**config.mk**
```make
export PLATFORM = ihp-sg13g2
export DESIGN_NAME = game_step_scheduler
export DESIGN_NICKNAME = d
export VERILOG_FILES = /design/src/rtl/game_step_scheduler.sv
export SDC_FILE = /design/constraint.sdc
export NUM_CORES = 1
export LEC_CHECK = 0
export BUFFER_PORTS_ARGS = -buffer_cell sg13g2_buf_4
export CAP_MARGIN = 15
export CELL_PAD_IN_SITES_DETAIL_PLACEMENT = 1
export CELL_PAD_IN_SITES_GLOBAL_PLACEMENT = 1
export CORE_UTILIZATION = 41
export DETAILED_ROUTE_END_ITERATION = 10
export GPL_TIMING_DRIVEN = 0
export PLACE_DENSITY_LB_ADDON = 0.1
export SYNTH_ARGS = -nofsm -noshare
export SYNTH_HDL_FRONTEND = slang
export SYNTH_SLANG_ARGS = --single-unit
export TNS_END_PERCENT = 50
```
**constraint.sdc**
```tcl
create_clock -name clk -period 1.9 [get_ports clk]
set_input_delay 0.095 -clock clk [delete_from_list [all_inputs] [get_ports clk]]
set_output_delay 0.095 -clock clk [all_outputs]
set_load 0.01 [all_outputs]
```
**src/rtl/game_step_scheduler.sv**
```systemverilog
// Frame-pacing scheduler: turns frame_tick pulses into STEP_CYCLES-long step_en bursts for the Pong controller.
// Latency: first step_en clock follows the qualifying frame_tick by 1 clk; btn_raw reaches the FSM after 2 sync flops (+ debounce).
// Backpressure: none; ticks during a burst are dropped and flagged in sticky frame_overrun.
//
// Ports: clk/reset (sync, active-high); frame_tick, btn_raw, player_scored, ai_scored, game_over in;
//        step_en, paused, serving, halted, frame_overrun out.
// Optional feature: define SCHED_DEBOUNCE_EN to debounce the synchronised button over DEBOUNCE_CYCLES samples.
module game_step_scheduler #(
    parameter int STEP_CYCLES     = 4,
    parameter int FRAME_DIV       = 1,
    parameter int SERVE_FRAMES    = 60,
    parameter int DEBOUNCE_CYCLES = 250000
) (
    input  logic clk,
    input  logic reset,
    input  logic frame_tick,
    input  logic btn_raw,
    input  logic player_scored,
    input  logic ai_scored,
    input  logic game_over,
    output logic step_en,
    output logic paused,
    output logic serving,
    output logic halted,
    output logic frame_overrun
);

    localparam int DIV_W   = $clog2(FRAME_DIV + 1);
    localparam int STEP_W  = $clog2(STEP_CYCLES + 1);
    localparam int SERVE_W = $clog2(SERVE_FRAMES + 1);

    localparam logic [DIV_W-1:0]   DIV_LAST   = DIV_W'(FRAME_DIV - 1);
    localparam logic [STEP_W-1:0]  STEP_LAST  = STEP_W'(STEP_CYCLES - 1);
    localparam logic [SERVE_W-1:0] SERVE_LAST = SERVE_W'(SERVE_FRAMES - 1);

    typedef enum logic [2:0] {
        WAIT_FRAME = 3'd0,
        RUN        = 3'd1,
        SERVE_WAIT = 3'd2,
        PAUSED     = 3'd3,
        OVER       = 3'd4
    } state_t;

    state_t state_q, state_d;

    logic [DIV_W-1:0]   div_cnt_q,   div_cnt_d;
    logic [STEP_W-1:0]  burst_cnt_q, burst_cnt_d;
    logic [SERVE_W-1:0] serve_cnt_q, serve_cnt_d;
    logic score_pend_q, score_pend_d;
    logic over_pend_q,  over_pend_d;
    logic pause_pend_q, pause_pend_d;
    logic overrun_q,    overrun_d;

    // Button path: 2-flop synchroniser, optional debounce, rising-edge detect.
    logic sync1_q, sync2_q;
    logic btn_prev_q;
    logic btn_lvl;
    logic btn_evt;

    always_ff @(posedge clk) begin
        if (reset) begin
            sync1_q    <= 1'b0;
            sync2_q    <= 1'b0;
            btn_prev_q <= 1'b0;
        end else begin
            sync1_q    <= btn_raw;
            sync2_q    <= sync1_q;
            btn_prev_q <= btn_lvl;
        end
    end

`ifdef SCHED_DEBOUNCE_EN
    localparam int DB_W = $clog2(DEBOUNCE_CYCLES + 1);
    localparam logic [DB_W-1:0] DB_LAST = DB_W'(DEBOUNCE_CYCLES - 1);

    logic [DB_W-1:0] db_cnt_q, db_cnt_d;
    logic            db_lvl_q, db_lvl_d;

    // db_cnt counts consecutive samples that differ from the accepted level;
    // any sample matching the accepted level (i.e. a glitch back) restarts it.
    always_comb begin
        db_cnt_d = db_cnt_q;
        db_lvl_d = db_lvl_q;
        if (sync2_q == db_lvl_q) begin
            db_cnt_d = '0;
        end else if (db_cnt_q >= DB_LAST) begin
            db_lvl_d = sync2_q;
            db_cnt_d = '0;
        end else begin
            db_cnt_d = db_cnt_q + DB_W'(1);
        end
    end

    always_ff @(posedge clk) begin
        if (reset) begin
            db_cnt_q <= '0;
            db_lvl_q <= 1'b0;
        end else begin
            db_cnt_q <= db_cnt_d;
            db_lvl_q <= db_lvl_d;
        end
    end

    assign btn_lvl = db_lvl_q;
`else
    assign btn_lvl = sync2_q;
`endif

    assign btn_evt = btn_lvl & ~btn_prev_q;

    // Pend flags as they will stand after this burst clock, so flags raised
    // on the final burst clock still steer the exit.
    logic score_next, over_next;

    always_comb begin
        state_d      = state_q;
        div_cnt_d    = div_cnt_q;
        burst_cnt_d  = burst_cnt_q;
        serve_cnt_d  = serve_cnt_q;
        score_pend_d = score_pend_q;
        over_pend_d  = over_pend_q;
        pause_pend_d = pause_pend_q;
        overrun_d    = overrun_q;
        score_next   = score_pend_q | player_scored | ai_scored;
        over_next    = over_pend_q | game_over;

        case (state_q)
            WAIT_FRAME: begin
                // Pause wins over a same-cycle frame tick.
                if (btn_evt || pause_pend_q) begin
                    state_d      = PAUSED;
                    pause_pend_d = 1'b0;
                end else if (frame_tick) begin
                    if (div_cnt_q >= DIV_LAST) begin
                        div_cnt_d   = '0;
                        burst_cnt_d = '0;
                        state_d     = RUN;
                    end else begin
                        div_cnt_d = div_cnt_q + DIV_W'(1);
                    end
                end
            end

            RUN: begin
                if (btn_evt) begin
                    pause_pend_d = 1'b1;
                end
                if (frame_tick) begin
                    overrun_d = 1'b1;
                end
                if (burst_cnt_q >= STEP_LAST) begin
                    burst_cnt_d  = '0;
                    score_pend_d = 1'b0;
                    over_pend_d  = 1'b0;
                    if (over_next) begin
                        state_d = OVER;
                    end else if (score_next) begin
                        serve_cnt_d = '0;
                        state_d     = SERVE_WAIT;
                    end else begin
                        state_d = WAIT_FRAME;
                    end
                end else begin
                    burst_cnt_d  = burst_cnt_q + STEP_W'(1);
                    score_pend_d = score_next;
                    over_pend_d  = over_next;
                end
            end

            SERVE_WAIT: begin
                // A press here is remembered and acted on from WAIT_FRAME.
                if (btn_evt) begin
                    pause_pend_d = 1'b1;
                end
                if (frame_tick) begin
                    if (serve_cnt_q >= SERVE_LAST) begin
                        serve_cnt_d = '0;
                        div_cnt_d   = '0;
                        state_d     = WAIT_FRAME;
                    end else begin
                        serve_cnt_d = serve_cnt_q + SERVE_W'(1);
                    end
                end
            end

            PAUSED: begin
                if (btn_evt) begin
                    div_cnt_d = '0;
                    state_d   = WAIT_FRAME;
                end
            end

            OVER: begin
                if (btn_evt) begin
                    div_cnt_d    = '0;
                    pause_pend_d = 1'b0;
                    state_d      = WAIT_FRAME;
                end
            end

            default: begin
                state_d = WAIT_FRAME;
            end
        endcase
    end

    always_ff @(posedge clk) begin
        if (reset) begin
            state_q      <= WAIT_FRAME;
            div_cnt_q    <= '0;
            burst_cnt_q  <= '0;
            serve_cnt_q  <= '0;
            score_pend_q <= 1'b0;
            over_pend_q  <= 1'b0;
            pause_pend_q <= 1'b0;
            overrun_q    <= 1'b0;
        end else begin
            state_q      <= state_d;
            div_cnt_q    <= div_cnt_d;
            burst_cnt_q  <= burst_cnt_d;
            serve_cnt_q  <= serve_cnt_d;
            score_pend_q <= score_pend_d;
            over_pend_q  <= over_pend_d;
            pause_pend_q <= pause_pend_d;
            overrun_q    <= overrun_d;
        end
    end

    // Outputs are gated by reset so a mid-burst reset kills step_en in the
    // very clock it is sampled, not one clock later.
    assign step_en       = ~reset & (state_q == RUN);
    assign paused        = ~reset & (state_q == PAUSED);
    assign serving       = ~reset & (state_q == SERVE_WAIT);
    assign halted        = ~reset & (state_q == OVER);
    assign frame_overrun = ~reset & overrun_q;

endmodule

```
# After elaboration in Yosys (flattened, before gate mapping)

Index checks and enable logic that the tools add are counted.

Flip-flop bits (word level): 19
Logic and storage cells: 78
Input bits: 7
Output and inout port bits: 5

Bitwise logic cells: 11
Equal/unequal tests: 16
Add/sub/neg operators: 2
Magnitude comparators: 2
Reduce and logical (&&, ||, !) cells: 12
Multiplexer cells: 25

Operators with widths:

| operator                                             | count |
|---|---|
| two-way mux 3 bit                                    | 10 |
| two-way mux 6 bit                                    | 5 |
| != test 2 bit (second input constant)                | 9 |
| one-hot mux 3 bit (4 select lines)                   | 1 |
| one-hot mux 6 bit (2 select lines)                   | 1 |
| AND reduction 5 bit                                  | 2 |
| adder 6 x 1 -> 6 bit (second input constant)         | 1 |
| AND 1 bit                                            | 6 |
| equality test 3 x 2 -> 1 bit (second input constant) | 2 |
| >= comparator 6 bit (second input constant)          | 1 |
| one-hot mux 3 bit (2 select lines)                   | 1 |
| two-way mux 1 bit                                    | 5 |
| != test 2 x 1 -> 1 bit (second input constant)       | 2 |
| AND reduction 4 bit                                  | 1 |
| nonzero test 2 bit                                   | 2 |
| OR reduction 2 bit                                   | 2 |
| adder 3 x 1 -> 3 bit (second input constant)         | 1 |
| equality test 3 x 1 -> 1 bit (second input constant) | 1 |
| equality test 3 bit (second input constant)          | 1 |
| >= comparator 3 x 2 -> 1 bit (second input constant) | 1 |
| zero test 3 bit                                      | 1 |
| != test 3 bit (second input constant)                | 1 |
| OR 1 bit                                             | 3 |
| one-hot mux 1 bit (3 select lines)                   | 1 |
| 6 further kinds                                      | 7 |

# Logic depth before layout (Yosys ltp)

Gate-level depths: netlist (run 1).

Word-level depth: 6
Gate-level depth with buffers: 6
Mapped depth without buffers: 5

# Least setup slack after synthesis (run 1)

OpenSTA, ideal clock, no wires.

Path kind: reg2reg
Start: register state_q[0]
End: register state_q[1]
Path buffers: 1
Library setup time: 122 ps
Arrival time: 905 ps
Period minus slack after synthesis: 1,027 ps
Cell stages (with the launch flop): 7
Slack: 873 ps
Data required time: 1,778 ps
Cells stage by stage: dfrbpq_1 > or2_1 > buf_4 > nor2_1 > o21ai_1 > and4_2 > mux2_1

Cells in the longest elaborated chain, start to end: 4
Elaborated cells between the ends (all ways): 13
Classes of those cells: eq/ne (9); mux (1); reduce/logical (3)

Ends and longest elaborated chain:

| item                                                                | RTL line | RTL |
|---|---|---|
| start, declared                                                     | 44       | `state_t state_q, state_d;` |
| start signal, assigned                                              | 218      | `state_q <= state_d;` |
| equality test 3 x 2 -> 1 bit or equality test 3 bit (tied branches) | n/a      |  |
| OR reduction 2 bit (no line)                                        | n/a      |  |
| != test 2 x 1 -> 1 bit (no line)                                    | n/a      |  |
| AND reduction 5 bit (no line)                                       | n/a      |  |

Parallel ways exist; a longest one is shown, timed or not.
A chain may end at the register's enable or synchronous reset.

# Worst setup path in the final report (run 1)

Start: register state_q[1]
End: register state_q[1]

Same word-level chain as after synthesis.

==> flow_summary.json, run 1 <==
{
  "status": "completed",
  "die_w_um": 104.0,
  "synth.largest_area_cell": "dfrbpq_1",
  "fillers": 320,
  "design.portCount": 12,
  "rsz0062_at_grt": "false",
  "coreArea_um2": 4411,
  "path_max_fanout": 8,
  "finalSetupViolations": 0,
  "period_needed_ps": 1262,
  "seq_area_um2": 881.8,
  "start_kind": "flip-flop",
  "grt_pass1_wl_mm": 5.961,
  "reg2reg_to": "state_q[1]",
  "drv_fanout": 0,
  "grt_max_degree": 9,
  "drive_above_1_share_pct": 18.29,
  "finalClockSkew_ps": 5.702,
  "ys_seq_area_share_pct": 45.13,
  "clockRootBuffer": "buf_2",
  "grt_overflow": 0,
  "wl_metal2_mm": 1.883,
  "holdPathStages": 2,
  "clkTransAtPathRegs_ps": 60,
  "clockBufferDepth": 2,
  "initial_utilization_pct": 44.30,
  "yosysUniqueCellTypes": 29,
  "ys_ff_latch": 18,
  "relSlewSlack_pct": 89.77,
  "worst-slew-pin-transition_ps": 256.5,
  "hpwl_mm": 2.770,
  "drc": 0,
  "critical_path.max_stage_delay_ps": 190,
  "hp-start": "btn_raw",
  "period_share_pct": 66.40,
  "p_per_area_nw_per_um2": 468.1,
  "maxCapViolations": 0,
  "grt_pass1_vias": 1004,
  "hold_viol": 0,
  "worstSetupPathType": "flip-flop to flip-flop",
  "ir_drop_uv": 3344,
  "ys.flop_type": "dfrbpq_1",
  "p_leak_nw": 125.5,
  "utilization_pct": 52.65,
  "cts.repair.resized": 0,
  "dr.first_iter.drc_count": 56,
  "synth_area_leaders": "dfrbpq_1, nor2_1, a21oi_1, nor2b_1, nor3_1",
  "cts_htree_levels": 2,
  "maxSlewViolCount": 0,
  "die_h_um": 104.0,
  "min_to": "sync1_q",
  "path_cells": "buf_1 -> nor2b_1 -> a22oi_1 -> or2_1 -> buf_8 -> and4_2 -> mux2_1",
  "reg2reg_from": "state_q[1]",
  "antenna_found_initial": 0,
  "fp.dieArea_um2": 10820,
  "cts_setup_buffers": 0,
  "ant_nets": 0,
  "rows": 17,
  "cp_slowest_cell": "dfrbpq_1",
  "postSynthCellCount": 125,
  "cts_num_sinks": 18,
  "avgViaCountPerCell": 5.659,
  "wl_metal3_mm": 1.519,
  "routed-via-count": 928,
  "taps": 0,
  "drtPass1Iterations": 4,
  "avgSynthCellArea_um2": 15.63,
  "finalWeightedCongestion": 0.4721,
  "tritoncts": "done",
  "critPathRequiredTime_ps": 1980,
  "synth.most_common_cell": "dfrbpq_1",
  "yosys.area.top_type_share_pct": 45.13,
  "grt_usage_pct": 5.111,
  "yosysWarnings": 1,
  "cts_hold_buf": 0,
  "io_buffers": 11,
  "reg2reg_depth": 7,
  "avgRoutedWirePerCell_um": 21.25,
  "area_growth_pct": 18.85,
  "synthesis.area_um2": 1954,
  "multiInputGateArea_um2": 914.5,
  "synth_common_cells": "dfrbpq_1, nor2_1, a21oi_1, nor2b_1",
  "min_path_type": "primary input to flip-flop",
  "setup_tns_ps": 0,
  "clock_latency_ps": 190,
  "r2r_slack_ps": 640,
  "max_freq_ghz": 0.7926,
  "nets": 171,
  "route.metal4.wl_um": 66,
  "end_kind": "flip-flop",
  "cts-buffers-inserted": 5,
  "crit_arrival_ps": 1340,
  "wirelength_mm": 3.485,
  "diodes": 0
}
-- critical path: cells and delay by family (launching register included) --
kind	cells	cell delay (ps)
simple gates	3	400
buf+inv	2	260
flops	1	190
mux	1	170
compound gates	1	130
-- kinds of logic (layout without fill, tap and decap cells) --
group	after synthesis	in the layout	synth area share, %
other cells	1	18	0.3714
flops	18	18	45.13
compound gates	23	23	11.51
simple gates	66	66	32.50
buf+inv	14	36	7.707
mux	3	3	2.786
-- per-stage QoR --
step | cell area, um2 | hold slack [ps] | cells | power [mW] | setup WS [ps]
2_1_floorplan | 2077 | 183.9 | 142 | 0.8706 | 873.4
3_3_place_gp | 2237 | 248.5 | 153 | 0.9403 | 753.2
3_5_place_dp | 2266 | 254.7 | 157 | 0.9556 | 647.0
4_1_cts | 2322 | 49.15 | 164 | 1.097 | 627.4
5_1_grt | 2322 | 30.31 | 164 | 1.156 | 534.9
6_report | 2322 | 58.75 | 164 | 1.087 | 638.4
-- layout by cell type (no fill, tap or decap), drive strengths merged --
master,instances
a21o,1
and4,1
nand2,7
a221oi,1
inv,11
nand4,2
a21oi,11
nor4,4
nor3,9
nand3b,2
and2,3
nor2,15
a22oi,4
mux2,3
buf,25
nand3,7
o21ai,6
nand2b,2
dfrbpq,18
nor2b,9
tiehi,18
or2,5
-- layer usage --
layer | GRT usage [%] | share of wire (%) | vias up
Metal2 | 13.26 | 54 | 414
Metal4 | 0 | 1.9 | 3
Metal3 | 7.876 | 44 | 8
Metal1 | - | - | 503
Metal5 | 0 | 0.43 | -
-- how the worst max path moves through the flow --
stage / start / endpoint / slack, ps / cells past startpoint
6_report: state_q[1] / state_q[1] / 640 / 7
5_1_grt: state_q[0] / step_en / 530 / 4
2_1_floorplan: state_q[0] / state_q[1] / 870 / 6
3_3_place_gp: state_q[1] / state_q[2] / 750 / 6
3_5_place_dp: state_q[1] / state_q[1] / 650 / 7
4_1_cts: state_q[1] / state_q[1] / 630 / 7
-- report_power, final --
group	internal, mW	switching (mW)	total (mW)
combinational	0.165	0.166	0.332
clock	0.0555	0.0868	0.142
sequential	0.583	0.0302	0.613
total	0.804	0.283	1.09
-- flip-flops by register name (all words and copies together) (netlist names) --
| signal | flops |
|---|---|
| overrun_q | 1 |
| score_pend_q | 1 |
| burst_cnt_q | 2 |
| over_pend_q | 1 |
| sync1_q | 1 |
| btn_prev_q | 1 |
| state_q | 3 |
| pause_pend_q | 1 |
| serve_cnt_q | 6 |
| btn_lvl | 1 |
-- cell type report --
type	instances	share of cell area (%)
plain buffers	5	4.297
clock buffers	5	1.953
clock inverters	2	0.4688
inverters	9	2.188
multi-input cells	92	39.37
flip-flops and latches	18	37.97
tie cells	18	5.625
repair buffers	15	8.125
(Power assumes the default switching activity.)
==> run 2, diff against run 1 <==
- clock period: 1.9 -> 1.2 ns (I/O delays scaled with it)
==> run 2 against run 1 <==
  * Flip-flop and latch count stayed put
  * Clock power is 61% higher
  * Worst setup slack worse by 590 ps
  * Worst hold slack worse by 5.4 ps
  * Sequential power is 59% higher
  * Total power is 63% higher
  * Critical path depth stayed put
  * Routed wire length is 1.6% higher
  * Design area is 4.0% higher
  * Cell count is 3.7% higher
  * Non-clock buffer count is 6 higher
  * Critical path type unchanged
  * Highest routed layer is now Metal4
==> flow_summary.json, run 2 (synthesized netlist as in run 1, its figures left out) <==
{
  "status": "completed",
  "period_share_pct": 95.95,
  "layout_commonest_cell": "tiehi",
  "grt_overflow": 0,
  "taps": 0,
  "maxSlewViolCount": 0,
  "hold_viol": 0,
  "reg2reg_to": "state_q[1]",
  "io_buffers": 11,
  "rsz0062_at_grt": "false",
  "area_growth_pct": 23.58,
  "initial_utilization_pct": 44.30,
  "drv_fanout": 0,
  "clockBufferDepth": 2,
  "seq_area_um2": 889.1,
  "rows": 17,
  "seqPwrFrac_pct": 55.0,
  "coreArea_um2": 4411,
  "avgRoutedWirePerCell_um": 20.83,
  "die_w_um": 104.0,
  "final_cell_mix": "tiehi, dfrbpq_1, buf_4, nor2_1, a21oi_1",
  "grt_usage_pct": 5.160,
  "tritoncts": "done",
  "grt_pass1_wl_mm": 6.019,
  "swShare_pct": 26.12,
  "finalClockSkew_ps": 7.977,
  "clock_latency_ps": 190,
  "p_switching_mw": 0.4619,
  "clockRootBuffer": "buf_2",
  "antenna_found_initial": 0,
  "reg2reg_depth": 7,
  "diodes": 0,
  "largest_register": "serve_cnt_q",
  "clockPowerShare_pct": 12.9,
  "dr.first_iter.drc_count": 95,
  "min_path_type": "primary input to flip-flop",
  "hpwl_mm": 2.770,
  "drc": 0,
  "start_kind": "flip-flop",
  "finalWeightedCongestion": 0.4721,
  "cts_htree_levels": 2,
  "largest_register_ffs": 6,
  "finalSetupViolations": 0,
  "path_max_fanout": 8,
  "r2r_slack_ps": 50,
  "worst-slew-pin-transition_ps": 254.5,
  "end_kind": "flip-flop",
  "max_freq_ghz": 0.8685,
  "p_leak_nw": 120.6,
  "fp.dieArea_um2": 10820,
  "internal_power_mw": 1.307,
  "ant_nets": 0,
  "ir_drop_uv": 4091,
  "period_needed_ps": 1151,
  "pwr-share-comb_pct": 32.1,
  "maxCapViolations": 0,
  "utilization_pct": 54.75,
  "startpoint": "state_q[1]",
  "crit_arrival_ps": 1230,
  "nets": 177,
  "fillers": 317,
  "cts_num_sinks": 18,
  "whs_ps": 53.39,
  "grt_pass1_vias": 1013,
  "worstSetupPathType": "flip-flop to flip-flop",
  "p_per_area_nw_per_um2": 732.3,
  "cts-buffers-inserted": 5,
  "relSlewSlack_pct": 89.85,
  "routed-via-count": 953,
  "crit_end": "state_q[1]",
  "clkTransAtPathRegs_ps": 60,
  "reg2reg_from": "state_q[1]",
  "wirelength_mm": 3.541,
  "drive_above_1_share_pct": 22.94,
  "drtPass1Iterations": 4,
  "avgViaCountPerCell": 5.606,
  "design.portCount": 12,
  "multiInputGateArea_um2": 929.0,
  "critPathRequiredTime_ps": 1280,
  "grt_max_degree": 9,
  "die_h_um": 104.0,
  "reg_top3": "serve_cnt_q x6, state_q x3, burst_cnt_q x2"
}
-- run 2: stage by stage --
| stage | power, mW | setup TNS [ps] | setup WS, ps | area (um2) | instances |
|---|---|---|---|---|---|
| final | 1.769 | 0 | 48.57 | 2415 | 170 |
| after global routing | 1.875 | 0 | 0.8259 | 2415 | 170 |
| after CTS | 1.750 | 0 | 4.927 | 2346 | 165 |
| after detailed placement | 1.513 | -197.3 | -53.02 | 2266 | 157 |
| after global placement | 1.489 | 0 | 53.23 | 2237 | 153 |
| after floorplan | 1.378 | 0 | 173.4 | 2077 | 142 |
-- run 2: power by group through the flow --
stage	sequential, mW	combinational, mW	clock, mW
finish	0.972	0.568	0.228
global route	0.979	0.628	0.268
CTS	0.973	0.538	0.238
detailed placement	0.986	0.527	0
global placement	0.989	0.500	0
floorplan	0.975	0.404	0
-- run 2: layout make-up --
type                    count  share of cell area (%)
multi-input cells          92                   38.47
flip-flops and latches     18                   36.81
repair buffers             21                   10.74
tie cells                  18                   5.409
plain buffers               5                   4.132
inverters                   9                   2.104
clock buffers               5                   1.878
clock inverters             2                  0.4508
-- run 2: how the worst min path moves through the flow --
stage | start | slack (ps) | depth (start not counted) | end
2_1_floorplan | btn_raw | 150 | 1 | sync1_q
3_3_place_gp | btn_raw | 210 | 2 | sync1_q
3_5_place_dp | btn_raw | 220 | 2 | sync1_q
4_1_cts | btn_raw | 10 | 2 | sync1_q
5_1_grt | frame_tick | 30 | 2 | overrun_q
6_report | frame_tick | 50 | 2 | overrun_q
-- run 2: critical path, cell delays in order, from the launching register on --
cell      delay (ps)
dfrbpq_2         200
buf_8             80
nor2b_1           70
a22oi_1          120
or2_1            120
buf_8             90
and4_2           190
mux2_1           170
-- run 2: timing repair --
action / 4_1_cts / 5_1_grt
endpoints found under the hold margin: 0 / 1
setup buffers: 1 / 4
hold buffers: 0 / 1
pin swaps: 3 / 4
gates resized for setup: 4 / 7
setup endpoints to repair: 5 / 11
-- run 2: layer usage --
metal	wire length [um]	share of wire (%)	vias to the layer above	track usage, %
Metal5	0	0	-	0
Metal4	90	2.5	0	0.04509
Metal3	1539	43	13	7.842
Metal2	1911	54	423	13.48
Metal1	-	-	517	-
==> run 3, diff against run 2 <==
==> constraint.sdc (replaced) <==
create_clock -name clk -period 1.2 [get_ports clk]
set_input_delay 0.24 -clock clk [delete_from_list [all_inputs] [get_ports clk]]
set_output_delay 0.24 -clock clk [all_outputs]
set_load 0.01 [all_outputs]
==> run 3 against run 2 <==
  * Cell count up 1.8%
  * Combinational power rose by 6.3%
  * Count of clock-buffer cells in the layout unchanged
  * First-iteration DRC count shrank 22%
  * Clock skew is 1.1 ps higher
  * Routed wire length is 2.6% higher
  * Register-to-register slack about the same
  * Via count rose by 0.42%
  * Non-clock buffer count grew 3
  * Design area rose by 1.7%
  * Global-route usage about the same
  * Clock power about the same
  * Largest cell class unchanged
==> flow_summary.json, run 3 (synthesized netlist as in run 1, its figures left out) <==
{
  "grt_pass1_vias": 1020,
  "hold_viol": 0,
  "rows": 17,
  "p_leak_nw": 117.4,
  "critPathRequiredTime_ps": 1280,
  "finalSetupViolations": 0,
  "final_cell_mix": "tiehi, buf_4, dfrbpq_1, nor2_1, a21oi_1",
  "largest_register": "serve_cnt_q",
  "pwr-share-comb_pct": 33.5,
  "drc": 0,
  "swShare_pct": 26.35,
  "area_growth_pct": 25.72,
  "finalClockSkew_ps": 9.044,
  "taps": 0,
  "tritoncts": "done",
  "grt_usage_pct": 5.189,
  "wirelength_mm": 3.633,
  "nets": 180,
  "drtPass1Iterations": 4,
  "cts-buffers-inserted": 5,
  "grt_overflow": 0,
  "routed-via-count": 957,
  "internal_power_mw": 1.329,
  "coreArea_um2": 4411,
  "initial_utilization_pct": 44.30,
  "clock_latency_ps": 190,
  "drive_above_1_share_pct": 25.43,
  "min_path_type": "primary input to flip-flop",
  "status": "completed",
  "path_max_fanout": 8,
  "drv_fanout": 0,
  "postPlaceCellArea_um2": 2266,
  "clockRootBuffer": "buf_2",
  "die_w_um": 104.0,
  "ir_drop_uv": 9677,
  "die_h_um": 104.0,
  "maxSlewViolCount": 0,
  "relSlewSlack_pct": 89.96,
  "antenna_found_initial": 0,
  "largest_register_ffs": 6,
  "io_buffers": 11,
  "whs_ps": 202.1,
  "grt_max_degree": 9,
  "dr.first_iter.drc_count": 74,
  "clockPowerShare_pct": 12.6,
  "avgRoutedWirePerCell_um": 21.00,
  "p_switching_mw": 0.4755,
  "cts_hold_buf": 0,
  "diodes": 0,
  "reg_top3": "serve_cnt_q x6, state_q x3, burst_cnt_q x2",
  "p_per_area_nw_per_um2": 734.6,
  "period_share_pct": 96.76,
  "cts_num_sinks": 18,
  "end_kind": "flip-flop",
  "avgViaCountPerCell": 5.532,
  "layout_commonest_cell": "tiehi",
  "design.portCount": 12,
  "worst-slew-pin-transition_ps": 251.8,
  "crit_arrival_ps": 1240,
  "period_needed_ps": 1161,
  "seqPwrFrac_pct": 53.9,
  "worstSetupPathType": "flip-flop to flip-flop",
  "hpwl_mm": 2.770,
  "grt_pass1_wl_mm": 6.040,
  "cp_common_cell": "buf_8",
  "ant_nets": 0,
  "fp.dieArea_um2": 10820,
  "max_freq_ghz": 0.8612,
  "clockBufferDepth": 2,
  "fillers": 318,
  "stdcell_area_um2": 2457,
  "start_kind": "flip-flop",
  "critical_path.max_stage_delay_ps": 200,
  "maxCapViolations": 0,
  "clkTransAtPathRegs_ps": 60,
  "path_cells": "buf_8 -> nor2b_1 -> a22oi_1 -> or2_1 -> buf_8 -> and4_2 -> mux2_1",
  "cts_htree_levels": 2,
  "finalWeightedCongestion": 0.4721,
  "cp_slowest_cell": "dfrbpq_2"
}
-- run 3: changes by cell type in the layout (fill, tap and decap cells not counted), sizes merged --
| cell | before | now |
|---|---|---|
| dlygate4sd3 | 1 | 0 |
| buf | 30 | 34 |
-- run 3: routing by layer --
metal / wire, um / GRT usage, %
Metal5: 0 / 0
Metal4: 87 / 0.04509
Metal3: 1583 / 7.842
Metal2: 1962 / 13.62
-- run 3: what timing repair did --
action | CTS | global route
endpoints found under the setup margin | 7 | 14
pin swaps | 2 | 5
resized for setup | 10 | 8
setup buffers | 1 | 8
-- run 3: worst paths after layout --
path,startpoint,to,slack [ps],cells after the start
worst max-delay path,state_q[1],state_q[1],40,7
worst min-delay path,btn_raw,sync1_q,200,2
worst max register to register,state_q[1],state_q[1],40,7
worst min register to register,sync1_q,btn_lvl,270,1
-- run 3: metrics by stage --
step,TNS [ps],std cells,util [%],worst slack [ps],total power [mW]
final,0,173,55.70,38.83,1.805
after global routing,-6.805,173,55.70,-3.708,1.911
after CTS,0,165,53.68,2.726,1.763
after detailed placement,-435.8,157,51.38,-138.4,1.513
after global placement,0,153,50.72,41.48,1.489
after floorplan,0,142,-,173.4,1.378
-- run 3: power groups by stage --
stage                     Combinational [mW]  Clock [mW]  Sequential (mW)
after CTS                              0.551       0.238            0.974
after detailed placement               0.527           0            0.986
after floorplan                        0.404           0            0.975
after global placement                 0.500           0            0.989
after global routing                   0.664       0.268            0.979
final                                  0.604       0.228            0.973
-- run 3: final cells by class --
type / count / area [um2] / share of cell area, %
multi-input cells: 92 / 943.5 / 38.40
flip-flops and latches: 18 / 889.1 / 36.19
repair buffers: 24 / 286.7 / 11.67
tie cells: 18 / 130.6 / 5.318
plain buffers: 5 / 99.79 / 4.062
inverters: 9 / 50.80 / 2.068
clock buffers: 5 / 45.36 / 1.846
clock inverters: 2 / 10.89 / 0.4431
-- run 3: critical path, delay by kind of cell (launching register included) --
| family | cells | cell delay [ps] |
|---|---|---|
| muxes | 1 | 170 |
| buffers and inverters | 2 | 160 |
| AOI/OAI and AO/OA | 1 | 120 |
| DFF | 1 | 200 |
| and+or+nand+nor | 3 | 390 |
